## config.mk

```make
export PLATFORM = ihp-sg13g2
export DESIGN_NAME = ccr_ctrl_flat
export DESIGN_NICKNAME = d
export VERILOG_FILES = /design/src/rtl/ccr_ctrl_if.sv /design/src/rtl/ccr_ctrl.sv /design/src/flat_wrapper.sv
export SDC_FILE = /design/constraint.sdc
export NUM_CORES = 1
export LEC_CHECK = 0
export BUFFER_PORTS_ARGS = -buffer_cell sg13g2_buf_2
export CAP_MARGIN = 20
export CORE_UTILIZATION = 49
export CTS_CLUSTER_SIZE = 8
export DETAILED_ROUTE_END_ITERATION = 6
export PLACE_DENSITY = 0.81
export SLEW_MARGIN = 10
export SYNTH_ARGS = -nofsm -noshare
export SYNTH_HDL_FRONTEND = slang
export SYNTH_SLANG_ARGS = --single-unit
```

## constraint.sdc

```tcl
create_clock -name clk -period 0.9 [get_ports clk]
set_clock_uncertainty 0.1 [all_clocks]
set_input_delay 0.135 -clock clk [delete_from_list [all_inputs] [get_ports clk]]
set_output_delay 0.135 -clock clk [all_outputs]
set_load 0.05 [all_outputs]
```

## src/rtl/ccr_ctrl_if.sv

```systemverilog
// ============================================================================
//  Module   : ccr_ctrl_if
//  Purpose  : Bundle of pipeline-side signals for the condition-code register
//             controller (execute-stage updates, decode branch query, stack).
//  Revision : 1.0  initial release
// ============================================================================
`default_nettype none

interface ccr_ctrl_if #(
    parameter int CNT_W = 3
);
    logic             stall;
    logic             ex_valid;
    logic [3:0]       alu_op;
    logic [2:0]       alu_flags;
    logic             setc;
    logic             clrc;
    logic             br_valid;
    logic [1:0]       br_cond;
    logic             int_save;
    logic             rti_restore;
    logic [2:0]       ccr;
    logic             br_taken;
    logic [CNT_W-1:0] depth;
    logic             ovf_err;
    logic             unf_err;

    modport master (
        output stall, ex_valid, alu_op, alu_flags, setc, clrc,
               br_valid, br_cond, int_save, rti_restore,
        input  ccr, br_taken, depth, ovf_err, unf_err
    );

    modport slave (
        input  stall, ex_valid, alu_op, alu_flags, setc, clrc,
               br_valid, br_cond, int_save, rti_restore,
        output ccr, br_taken, depth, ovf_err, unf_err
    );
endinterface

`default_nettype wire

```

## src/rtl/ccr_ctrl.sv

```systemverilog
// ============================================================================
//  Module   : ccr_ctrl
//  Purpose  : Owns the Z/N/C condition codes; merges ALU, SETC/CLRC and branch
//             consumption, and saves/restores flags through a shadow stack.
//  Revision : 1.0  initial release
// ============================================================================
`default_nettype none

module ccr_ctrl #(
    parameter int DEPTH = 4,
    parameter int CNT_W = 3
) (
    input  wire logic   clk,
    input  wire logic   rst_n,
    ccr_ctrl_if.slave   bus
);
    localparam int               IDX_W  = (DEPTH > 1) ? $clog2(DEPTH) : 1;
    localparam logic [CNT_W-1:0] c_FULL = CNT_W'(DEPTH);
    localparam logic [CNT_W-1:0] c_ONE  = CNT_W'(1);

    // Flag bit positions inside {C,N,Z}
    localparam int c_Z = 0;
    localparam int c_N = 1;
    localparam int c_C = 2;

    logic [2:0]       r_ccr;
    logic [CNT_W-1:0] r_depth;
    logic             r_ovf_err;
    logic             r_unf_err;
    logic [2:0]       r_stack [DEPTH];

    logic             w_zn_upd;
    logic             w_c_upd;
    logic [2:0]       w_pre_br;
    logic [2:0]       w_nxt;
    logic             w_taken;
    logic [CNT_W-1:0] w_top;

    always_comb begin
        w_zn_upd = bus.ex_valid && (bus.alu_op >= 4'd4) && (bus.alu_op <= 4'd13)
                   && (bus.alu_op != 4'd7);
        w_c_upd  = bus.ex_valid && ((bus.alu_op == 4'd5) || (bus.alu_op == 4'd8) ||
                                    (bus.alu_op == 4'd12) || (bus.alu_op == 4'd13));

        w_pre_br = r_ccr;
        if (w_zn_upd) begin
            w_pre_br[c_Z] = bus.alu_flags[c_Z];
            w_pre_br[c_N] = bus.alu_flags[c_N];
        end
        if (w_c_upd) begin
            w_pre_br[c_C] = bus.alu_flags[c_C];
        end
        // Simultaneous SETC and CLRC cancel out and leave C as-is
        if (bus.ex_valid && bus.setc && !bus.clrc) begin
            w_pre_br[c_C] = 1'b1;
        end else if (bus.ex_valid && bus.clrc && !bus.setc) begin
            w_pre_br[c_C] = 1'b0;
        end

        w_nxt   = w_pre_br;
        w_taken = 1'b0;
        if (bus.br_valid) begin
            case (bus.br_cond)
                2'b00:   w_taken = w_pre_br[c_Z];
                2'b01:   w_taken = w_pre_br[c_N];
                2'b10:   w_taken = w_pre_br[c_C];
                default: w_taken = 1'b1;
            endcase
            // A taken conditional jump consumes the flag it tested
            if (w_taken && (bus.br_cond != 2'b11)) begin
                w_nxt[bus.br_cond] = 1'b0;
            end
        end

        w_top = r_depth - c_ONE;
    end

    always_ff @(posedge clk or negedge rst_n) begin
        if (!rst_n) begin
            r_ccr     <= '0;
            r_depth   <= '0;
            r_ovf_err <= 1'b0;
            r_unf_err <= 1'b0;
            for (int i = 0; i < DEPTH; i++) begin
                r_stack[i] <= '0;
            end
        end else if (!bus.stall) begin
            if (bus.rti_restore) begin
                if (r_depth != '0) begin
                    r_ccr   <= r_stack[w_top[IDX_W-1:0]];
                    r_depth <= w_top;
                end else begin
                    r_ccr     <= w_nxt;
                    r_unf_err <= 1'b1;
                end
            end else if (bus.int_save) begin
                if (r_depth != c_FULL) begin
                    r_stack[r_depth[IDX_W-1:0]] <= w_nxt;
                    r_depth                     <= r_depth + c_ONE;
                end else begin
                    r_ovf_err <= 1'b1;
                end
                r_ccr <= w_nxt;
            end else begin
                r_ccr <= w_nxt;
            end
        end
    end

    assign bus.ccr      = r_ccr;
    assign bus.br_taken = w_taken;
    assign bus.depth    = r_depth;
    assign bus.ovf_err  = r_ovf_err;
    assign bus.unf_err  = r_unf_err;

endmodule

`default_nettype wire

```

## src/flat_wrapper.sv

```systemverilog
// flat-port wrapper written by rule: the top's interface ports become plain ports
module ccr_ctrl_flat 
#(
    parameter int DEPTH = 4,
    parameter int CNT_W = 3
)
  (clk, rst_n, bus_stall, bus_ex_valid, bus_alu_op, bus_alu_flags, bus_setc, bus_clrc, bus_br_valid, bus_br_cond, bus_int_save, bus_rti_restore, bus_ccr, bus_br_taken, bus_depth, bus_ovf_err, bus_unf_err);
  ccr_ctrl_if #(.CNT_W(CNT_W)) bus_i ();
  input  wire logic clk;
  input  wire logic rst_n;
  input wire logic [$bits(bus_i.stall)-1:0] bus_stall;
  input wire logic [$bits(bus_i.ex_valid)-1:0] bus_ex_valid;
  input wire logic [$bits(bus_i.alu_op)-1:0] bus_alu_op;
  input wire logic [$bits(bus_i.alu_flags)-1:0] bus_alu_flags;
  input wire logic [$bits(bus_i.setc)-1:0] bus_setc;
  input wire logic [$bits(bus_i.clrc)-1:0] bus_clrc;
  input wire logic [$bits(bus_i.br_valid)-1:0] bus_br_valid;
  input wire logic [$bits(bus_i.br_cond)-1:0] bus_br_cond;
  input wire logic [$bits(bus_i.int_save)-1:0] bus_int_save;
  input wire logic [$bits(bus_i.rti_restore)-1:0] bus_rti_restore;
  output wire logic [$bits(bus_i.ccr)-1:0] bus_ccr;
  output wire logic [$bits(bus_i.br_taken)-1:0] bus_br_taken;
  output wire logic [$bits(bus_i.depth)-1:0] bus_depth;
  output wire logic [$bits(bus_i.ovf_err)-1:0] bus_ovf_err;
  output wire logic [$bits(bus_i.unf_err)-1:0] bus_unf_err;
  assign bus_i.stall = bus_stall;
  assign bus_i.ex_valid = bus_ex_valid;
  assign bus_i.alu_op = bus_alu_op;
  assign bus_i.alu_flags = bus_alu_flags;
  assign bus_i.setc = bus_setc;
  assign bus_i.clrc = bus_clrc;
  assign bus_i.br_valid = bus_br_valid;
  assign bus_i.br_cond = bus_br_cond;
  assign bus_i.int_save = bus_int_save;
  assign bus_i.rti_restore = bus_rti_restore;
  assign bus_ccr = bus_i.ccr;
  assign bus_br_taken = bus_i.br_taken;
  assign bus_depth = bus_i.depth;
  assign bus_ovf_err = bus_i.ovf_err;
  assign bus_unf_err = bus_i.unf_err;
  ccr_ctrl #(.DEPTH(DEPTH), .CNT_W(CNT_W)) u_core (.clk(clk), .rst_n(rst_n), .bus(bus_i));
endmodule
```

==> results.py, run 1 <==
metrics = {
    "cts": {
        "cts_tree": "done",
        "clk_latency_ps": 200,
        "cts_buffer_depth": 2,
        "cts_num_sinks": 20,
        "path_clk_slew_ps": 60,
        "cts_inserted_buffers": 5,
        "cts-root-buf": "buf_2",
        "hold_buffers": 0,
        "cts-htree-levels": 2,
    },
    "synth": {
        "synth_cell_types": 32,
        "yosys-top-cells-area": "dfrbpq_1 47%, mux2_1 13%, mux4_1 5.5%",
        "synthXorXnorAreaFrac_pct": 0.699,
        "synth-compound-area-share_pct": 9.61,
        "ys_seq_area_share_pct": 47.2,
        "syn_area_um2": 2080,
        "ys_ff_latch": 20,
        "yosys.area_share.simple_pct": 20.6,
        "yosysWarnings": 1,
        "synth.largest_area_cell": "dfrbpq_1",
        "synth_top_area_share_pct": 47.2,
        "syn-instance-count": 108,
        "syn_avg_cell_area_um2": 19.2,
        "mappedNetlistNets": 126,
        "yosys-mux-area-fraction_pct": 18.6,
        "synth_comb_area_leader": "simple AND/OR/NAND/NOR gates",
    },
    "placed_design": {
        "port_buffers": 26,
        "pre_cts_ws_ps": -297,
        "placed_cells": 161,
        "place_congestion": 0.455,
        "place_hpwl_um": 3460,
        "placed_cell_area_um2": 2540,
    },
    "layout": {
        "stdcell_count": 184,
        "fin_nets": 201,
        "area_growth_pct": 48.9,
        "drive_gt1_share_pct": 39.1,
        "postLayoutCellArea_um2": 3090,
        "n_antenna_cell": 0,
        "fillerInstances": 158,
    },
    "sta": {
        "worstMarginPinSlew_ps": 207,
        "rsz0062_at_grt": "yes",
        "fmax_mhz": 820,
        "setup_ws_ps": -319,
        "period_needed_ps": 1220,
        "maxSlewHeadroom_pct": 91.8,
        "drv_fanout": 0,
        "hold_ws_ps": 63.8,
        "tns_ps": -1430,
        "finalSetupViolCount": 16,
        "fin_crit_sh_pct": 135,
        "hold_viol": 0,
        "drv_slew": 0,
    },
    "worst_setup_path": {
        "critical_path_buf_inv_count": 2,
        "endpoint_kind": "output pin",
        "rr_worst_depth": 4,
        "path_depth": 7,
        "path_cells": "buf_16 -> nor2b_1 -> and4_1 -> a221oi_1 -> and3_1 -> nor4_2 -> buf_8",
        "cp_max_fo": 2,
        "cpPeakStageDelay_ps": 190,
        "startpoint_type": "primary input",
        "arrival_ps": 980,
        "crit_type": "in2out",
        "critPathCapture": "bus_br_taken",
        "r2r_slack_ps": -100,
        "rr_startpoint": "u_core.bus.depth[1]",
        "crit_start": "bus_ex_valid",
        "worstReg2RegEnd": "u_core.bus.ccr[2]",
        "slowest_stage": "and4_1",
        "cp_data_required_time_ps": 660,
        "cpLargestDelayFamily": "simple AND/OR/NAND/NOR gates",
    },
    "global_route": {
        "metal3_usage_pct": 9.38,
        "grt_pass1_vias": 1123,
        "grt-busiest-layer": "Metal2",
        "grt_pass1_wl_um": 7520,
        "antenna_found_initial": 0,
        "overflow": 0,
        "grt_max_degree": 8,
        "grt_util_metal2_pct": 20.7,
        "gr-usage-all-layers_pct": 7.16,
        "grtUsagemetal4_pct": 0,
    },
    "power": {
        "power.density_nw_per_um2": 1030,
        "p_leak_nw": 82.2,
        "ir_worst_vdd_v": 0.0116,
    },
    "status": {
        "violations": "negative setup slack",
        "outcome": "finished with violations",
    },
    "die": {
        "die_y_um": 100,
        "fp-row-count": 16,
        "initial_core_util_pct": 53.0,
        "core_area_um2": 3920,
        "io_pins": 27,
        "fp.dieW_um": 100,
        "die-area_um2": 10000,
        "tap_cells": 0,
    },
    "drt": {
        "dr.first_iter.drc_count": 73,
        "routedWlPerCell_um": 26.8,
        "ant_nets": 0,
        "vias": 1116,
        "vias_per_cell": 6.07,
        "dr.pass1.iters": 4,
        "detail_route.drc_violations": 0,
        "wl_um": 4940,
    },
    "min_path": {
        "hold_path.class": "in2async",
    },
    "job": {
        "maxCapViolCount": 0,
    },
}
## what timing repair did
| item | CTS | global route |
|---|---|---|
| pin swaps | 11 | 8 |
| resized for setup | 24 | 24 |
| gates cloned | 0 | 0 |
| setup buffers | 10 | 16 |
| endpoints found under the setup margin | 21 | 24 |
## cell usage in the layout, fill, tap and decap left out, types with 4 or more instances in the layout
cell type and n:
a21o_1 5, and2_2 5, buf_1 33, buf_16 4, buf_2 27, buf_8 12
dfrbpq_1 16, dfrbpq_2 4, mux2_1 15, nand2_1 4, nor2b_1 5
## worst min-delay path by stage
stage	startpoint	end	slack (ps)	depth (start not counted)
2_1_floorplan	rst_n	u_core.bus.ccr[0]	130	0
3_3_place_gp	u_core.bus.ovf_err	u_core.bus.ovf_err	170	1
3_5_place_dp	u_core.bus.ovf_err	u_core.bus.ovf_err	180	1
4_1_cts	rst_n	u_core.r_stack[10]	50	1
5_1_grt	rst_n	u_core.r_stack[6]	50	1
6_report	rst_n	u_core.r_stack[6]	60	1
## cell usage after synthesis
cell and count:
and3_1 2, inv_2 1, mux2_1 15, mux4_1 3
a22oi_1 3, buf_4 1, nand3b_1 1, nand2_1 5
and4_1 1, nor3_1 5, buf_2 2, nand2b_1 2
nor2b_1 5, nor2_1 3, a21o_1 5, nor3_2 1
or2_1 1, o21ai_1 3, nand3_1 3, and2_1 7
nor2b_2 2, a21oi_1 2, inv_1 5, a21oi_2 2
nand2_2 1, dfrbpq_1 20, nor2_2 1, nor4_2 1
a221oi_1 2, and2_2 1, xnor2_1 1, and3_2 1
## flip-flops by register name, indices dropped and copies added, names as in the netlist
register and count:
u_core.r_stack 12, u_core.bus.ccr 3, u_core.bus.depth 3, u_core.bus.ovf_err 1, u_core.bus.unf_err 1
## stage by stage
stage	utilization, %	power (mW)
after floorplan	-	2.28
after global placement	64.9	2.47
after detailed placement	64.9	2.50
after CTS	73.1	3.01
after global routing	78.8	3.31
final	78.8	3.18
## routing by layer
layer	up-vias	wire [um]
Metal1	555	-
Metal2	536	2900
Metal3	23	1940
Metal4	2	92
Metal5	-	2
## worst reg2reg max path: cells and delay by family, from the launching register on
family | cells | stage delay, ps
buf+inv | 1 | 110
mux | 1 | 230
flops | 1 | 240
compound gates | 2 | 220
## area by class of cell
cell class / instances / area [um^2] / area share, %
inverter: 6 / 49.0 / 1.59
sequential: 20 / 987 / 31.9
multi-input combinational: 79 / 1060 / 34.4
clock buffer: 8 / 67.1 / 2.17
timing repair buffer: 71 / 925 / 29.9
## power by group
group	switching (mW)	internal, mW	total (mW)
Sequential	0.115	1.55	1.67
Clock	0.201	0.148	0.349
Combinational	0.493	0.675	1.17
Total	0.809	2.38	3.18
## logic make-up (layout without fill, tap and decap cells)
group | after synthesis | after routing
compound gates | 17 | 17
buf+inv | 9 | 85
xor+xnor | 1 | 1
flops | 20 | 20
simple gates | 43 | 43
mux | 18 | 18
Note: power is estimated with default switching activity, not from simulation.
==> inputs of run 2 (changes only) <==
- GPL_TIMING_DRIVEN: not set -> 0
==> run 2 against run 1 <==
The flow still finishes with violations (negative setup slack). Register-to-register slack barely moved. Non-clock buffer count fell by 25. Critical path depth shrank 2. Power shrank 5.5%. Cell area shrank 12%. Critical endpoint unchanged. Via count is 11% lower. Hold slack gained 47 ps. Die area is the same. Global-route usage is 0.91 points lower.
==> results.py, run 2 (synthesis gave the netlist of run 1 again) <==
metrics = {
    "power": {
        "p_comb_share_pct": 33.8,
        "swShare_pct": 25.1,
        "p_switching_mw": 0.754,
        "p_seq_share_pct": 54.6,
        "ir_worst_vdd_v": 0.00762,
        "power.density_nw_per_um2": 1110,
        "p_leak_nw": 96.2,
        "clkPwrFrac_pct": 11.6,
        "p_int_mw": 2.25,
    },
    "die": {
        "io_pins": 27,
        "initial_core_util_pct": 53.0,
        "fp-row-count": 16,
        "fp.dieW_um": 100,
        "core_area_um2": 3920,
        "tap_cells": 0,
        "die_y_um": 100,
        "die-area_um2": 10000,
    },
    "worst_setup_path": {
        "cpPeakStageDelay_ps": 200,
        "endpoint_kind": "output pin",
        "path_cells": "and2_1 -> a221oi_1 -> and3_1 -> nor4_2 -> buf_8",
        "startpoint_type": "register",
        "cp_max_fo": 2,
        "cp_data_required_time_ps": 660,
        "slowest_stage": "dfrbpq_2",
        "arrival_ps": 980,
        "rr_worst_depth": 7,
        "crit_type": "reg2out",
    },
    "drt": {
        "wl_metal2_um": 2280,
        "detail_route.drc_violations": 0,
        "ant_nets": 0,
        "vias": 992,
        "wl_um": 4210,
        "dr.first_iter.drc_count": 65,
        "vias_per_cell": 6.24,
        "wl_metal3_um": 1790,
        "routedWlPerCell_um": 26.5,
        "dr.pass1.iters": 4,
        "wl_metal4_um": 143,
    },
    "cts": {
        "cts_tree": "done",
        "cts_num_sinks": 20,
        "cts-root-buf": "buf_2",
        "cts-htree-levels": 2,
        "cts_buffer_depth": 2,
        "cts_inserted_buffers": 5,
        "clk_latency_ps": 200,
        "path_clk_slew_ps": 60,
    },
    "sta": {
        "fin_crit_sh_pct": 135,
        "finalSetupViolCount": 17,
        "rsz0062_at_grt": "yes",
        "maxSlewHeadroom_pct": 90.8,
        "worstMarginPinSlew_ps": 231,
        "drv_slew": 0,
        "hold_ws_ps": 111,
        "setup_ws_ps": -311,
        "hold_viol": 0,
        "period_needed_ps": 1210,
        "fmax_mhz": 826,
        "drv_fanout": 0,
    },
    "layout": {
        "final_common_cell": "buf_2",
        "fin_nets": 176,
        "n_antenna_cell": 0,
        "layout_common_cells": "31 x buf_2, 17 x buf_1, 16 x dfrbpq_1",
        "drive_gt1_share_pct": 38.4,
        "stdcell_count": 159,
        "top_register": "u_core.r_stack",
        "largest_reg_flops": 12,
        "area_growth_pct": 30.5,
        "postLayoutCellArea_um2": 2710,
    },
    "min_path": {
        "hold_path.class": "in2reg",
        "min_path_cells": 3,
    },
    "global_route": {
        "grt_pass1_wl_um": 6650,
        "antenna_found_initial": 0,
        "gr-usage-all-layers_pct": 6.24,
        "overflow": 0,
        "grt_max_degree": 9,
        "grt_pass1_vias": 1026,
    },
    "placed_design": {
        "placed_cells": 139,
        "place_hpwl_um": 3170,
        "placed_cell_area_um2": 2440,
        "port_buffers": 26,
        "place_congestion": 0.456,
    },
    "job": {
        "maxCapViolCount": 0,
    },
    "status": {
        "outcome": "finished with violations",
        "violations": "negative setup slack",
    },
}
-- run 2: repair_timing --
item	CTS	global route
pin swaps	8	8
setup buffers	11	2
resized for setup	16	3
hold buffers	0	0
setup endpoints to repair	19	19
-- run 2: layout make-up --
type | instances | area [um^2]
clock buffers | 8 | 67.1
repair buffers | 43 | 452
multi-input cells | 79 | 1060
plain buffers | 3 | 92.5
inverters | 6 | 49.0
fillers | 184 | 1210
flip-flops and latches | 20 | 987
-- run 2: per-stage QoR --
step	worst slack, ps	utilization (%)	TNS (ps)	power [mW]
floorplan	-302	-	-1070	2.28
finish	-311	69.1	-1280	3.01
detailed placement	-350	62.2	-4690	2.51
CTS	-345	69.4	-1200	3.04
global placement	-298	61.3	-2460	2.47
global route	-403	69.1	-2120	3.13
-- run 2: final timing paths --
check                               startpoint  slack [ps]             endpoint
max                          u_core.bus.ccr[2]        -310         bus_br_taken
min                                  bus_stall         110  u_core.bus.depth[1]
max reg2reg                u_core.bus.depth[0]        -110    u_core.bus.ccr[0]
min reg2reg                 u_core.bus.unf_err         190   u_core.bus.unf_err
max in group asynchronous                rst_n         150    u_core.r_stack[0]
min in group asynchronous                rst_n         250    u_core.bus.ccr[2]
-- run 2: critical path, delay by kind of cell, from the launching register on --
family / cells / cell delay [ps]
AOI/OAI and AO/OA: 1 / 100
DFF: 1 / 200
and+or+nand+nor: 3 / 350
buffers and inverters: 1 / 130
-- run 2: power by group through the flow --
stage | clock (mW) | combinational, mW | sequential [mW]
5_1_grt | 0.382 | 1.09 | 1.66
3_5_place_dp | 0 | 0.841 | 1.67
4_1_cts | 0.354 | 1.04 | 1.65
6_report | 0.349 | 1.02 | 1.64
2_1_floorplan | 0 | 0.524 | 1.76
3_3_place_gp | 0 | 0.805 | 1.66
-- run 2: per-layer routing --
layer,vias to the layer above,share of wire (%),GRT usage [%]
Metal5,-,0,0
Metal4,0,3.4,0.149
Metal3,31,43,8.89
Metal2,454,54,17.0
Metal1,507,-,-
==> inputs of run 3 (changes only) <==
- CORE_MARGIN: not set -> 22
- PLACE_DENSITY: 0.81 -> 0.8
==> run 3 against run 2 <==
Power is 2.0% higher. Count of clock-buffer cells in the layout stayed put. Clock power is 3% higher. Critical path type unchanged. The flow still finishes with violations (negative setup slack).
==> results.py, run 3 (synthesis gave the netlist of run 1 again) <==
metrics = {
    "layout": {
        "largest_reg_flops": 12,
        "fin_nets": 176,
        "layout_common_cells": "29 x buf_2, 16 x dfrbpq_1, 15 x mux2_1, 15 x buf_1",
        "seqCellArea_um2": 987,
        "area_growth_pct": 32.8,
        "postLayoutCellArea_um2": 2760,
        "final_common_cell": "buf_2",
        "postLayoutCoreUtil_pct": 66.2,
        "drive_gt1_share_pct": 40.3,
        "multiInputGateArea_um2": 1070,
        "n_antenna_cell": 0,
        "top_register": "u_core.r_stack",
        "stdcell_count": 159,
        "fillerInstances": 198,
    },
    "sta": {
        "hold_viol": 0,
        "drv_fanout": 0,
        "fin_crit_sh_pct": 136,
        "tns_ps": -1290,
        "period_needed_ps": 1220,
        "hold_ws_ps": 99.7,
        "setup_ws_ps": -324,
        "fmax_mhz": 817,
        "worstMarginPinSlew_ps": 256,
        "maxSlewHeadroom_pct": 89.8,
        "finalSetupViolCount": 17,
        "drv_slew": 0,
        "rsz0062_at_grt": "yes",
    },
    "global_route": {
        "grt_max_degree": 9,
        "antenna_found_initial": 0,
        "grt_pass1_wl_um": 6940,
        "gr-usage-all-layers_pct": 5.36,
        "grt_pass1_vias": 1025,
        "overflow": 0,
    },
    "min_path": {
        "hold_path.class": "in2reg",
    },
    "die": {
        "die-area_um2": 11900,
        "fp.dieW_um": 109,
        "die_y_um": 109,
        "initial_core_util_pct": 49.8,
        "tap_cells": 0,
        "core_area_um2": 4160,
        "io_pins": 27,
        "fp-row-count": 17,
    },
    "power": {
        "p_leak_nw": 110,
        "swShare_pct": 25.2,
        "clkPwrFrac_pct": 11.7,
        "ir_worst_vdd_v": 0.00627,
        "p_comb_share_pct": 34.7,
        "power.density_nw_per_um2": 1110,
        "p_seq_share_pct": 53.6,
        "p_switching_mw": 0.774,
        "power_mw": 3.07,
        "p_int_mw": 2.30,
    },
    "cts": {
        "path_clk_slew_ps": 60,
        "cts_inserted_buffers": 5,
        "cts_tree": "done",
        "cts_num_sinks": 20,
        "clk_latency_ps": 200,
        "cts-root-buf": "buf_2",
        "cts-htree-levels": 2,
        "hold_buffers": 0,
        "cts_buffer_depth": 2,
    },
    "placed_design": {
        "port_buffers": 26,
        "place_hpwl_um": 3390,
        "place_congestion": 0.569,
        "placed_cells": 139,
        "placed_cell_area_um2": 2440,
        "pre_cts_ws_ps": -344,
    },
    "worst_setup_path": {
        "endpoint_kind": "output pin",
        "cp_max_fo": 2,
        "cpPeakStageDelay_ps": 200,
        "path_cells": "and2_1 -> a221oi_1 -> and3_1 -> nor4_2 -> buf_8",
        "startpoint_type": "register",
        "slowest_stage": "dfrbpq_2",
        "r2r_slack_ps": -120,
        "arrival_ps": 990,
        "cp_data_required_time_ps": 660,
        "crit_type": "reg2out",
    },
    "drt": {
        "vias": 1009,
        "wl_um": 4530,
        "dr.first_iter.drc_count": 38,
        "vias_per_cell": 6.35,
        "dr.pass1.iters": 4,
        "detail_route.drc_violations": 0,
        "ant_nets": 0,
        "routedWlPerCell_um": 28.5,
    },
    "status": {
        "outcome": "finished with violations",
        "violations": "negative setup slack",
    },
    "job": {
        "maxCapViolCount": 0,
    },
}
run 3: changes by cell type in the layout (fill, tap and decap cells not counted):
cell	previous run	this run
buf_1	17	15
buf_2	31	29
buf_4	0	2
buf_8	3	5
nor2_2	2	3
nor2_1	2	1
run 3: cell type report:
cell class              count  area share (%)
clock buffers               8            2.44
inverters                   6            1.78
plain buffers               3            3.36
multi-input cells          79            38.6
repair buffers             43            18.0
flip-flops and latches     20            35.8
run 3: what timing repair did:
item,in CTS,in global routing
setup buffers,9,3
setup endpoints to repair,20,21
pin swaps,8,6
gates resized for setup,19,3
run 3: worst paths after layout:
check	startpoint	cells past startpoint	to
max	u_core.bus.ccr[2]	5	bus_br_taken
min	bus_stall	3	u_core.bus.depth[1]
max reg2reg	u_core.bus.depth[0]	6	u_core.bus.ccr[2]
min reg2reg	u_core.bus.unf_err	1	u_core.bus.unf_err
max in group asynchronous	rst_n	3	u_core.bus.ccr[2]
min in group asynchronous	rst_n	2	u_core.r_stack[9]
run 3: power groups by stage:
stage	clock, mW	combinational [mW]	sequential [mW]
3_5_place_dp	0	0.843	1.68
4_1_cts	0.362	1.03	1.64
5_1_grt	0.396	1.13	1.66
3_3_place_gp	0	0.806	1.66
2_1_floorplan	0	0.524	1.76
6_report	0.359	1.07	1.64
run 3: metal layers:
metal   global-route usage (%)  part of all wire [%]  wire length, um  vias to the layer above
Metal5                       0                     0                0                        -
Metal1                       -                     -                -                      503
Metal4                       0                   3.4              154                        0
Metal3                    8.03                    44             2010                       32
Metal2                    14.2                    52             2360                      474
run 3: critical path, delay by kind of cell, from the launching register on:
family	cells	cell delay, ps
flip-flops	1	200
AO/OA/AOI/OAI	1	100
AND/OR/NAND/NOR	3	360
buffers and inverters	1	130
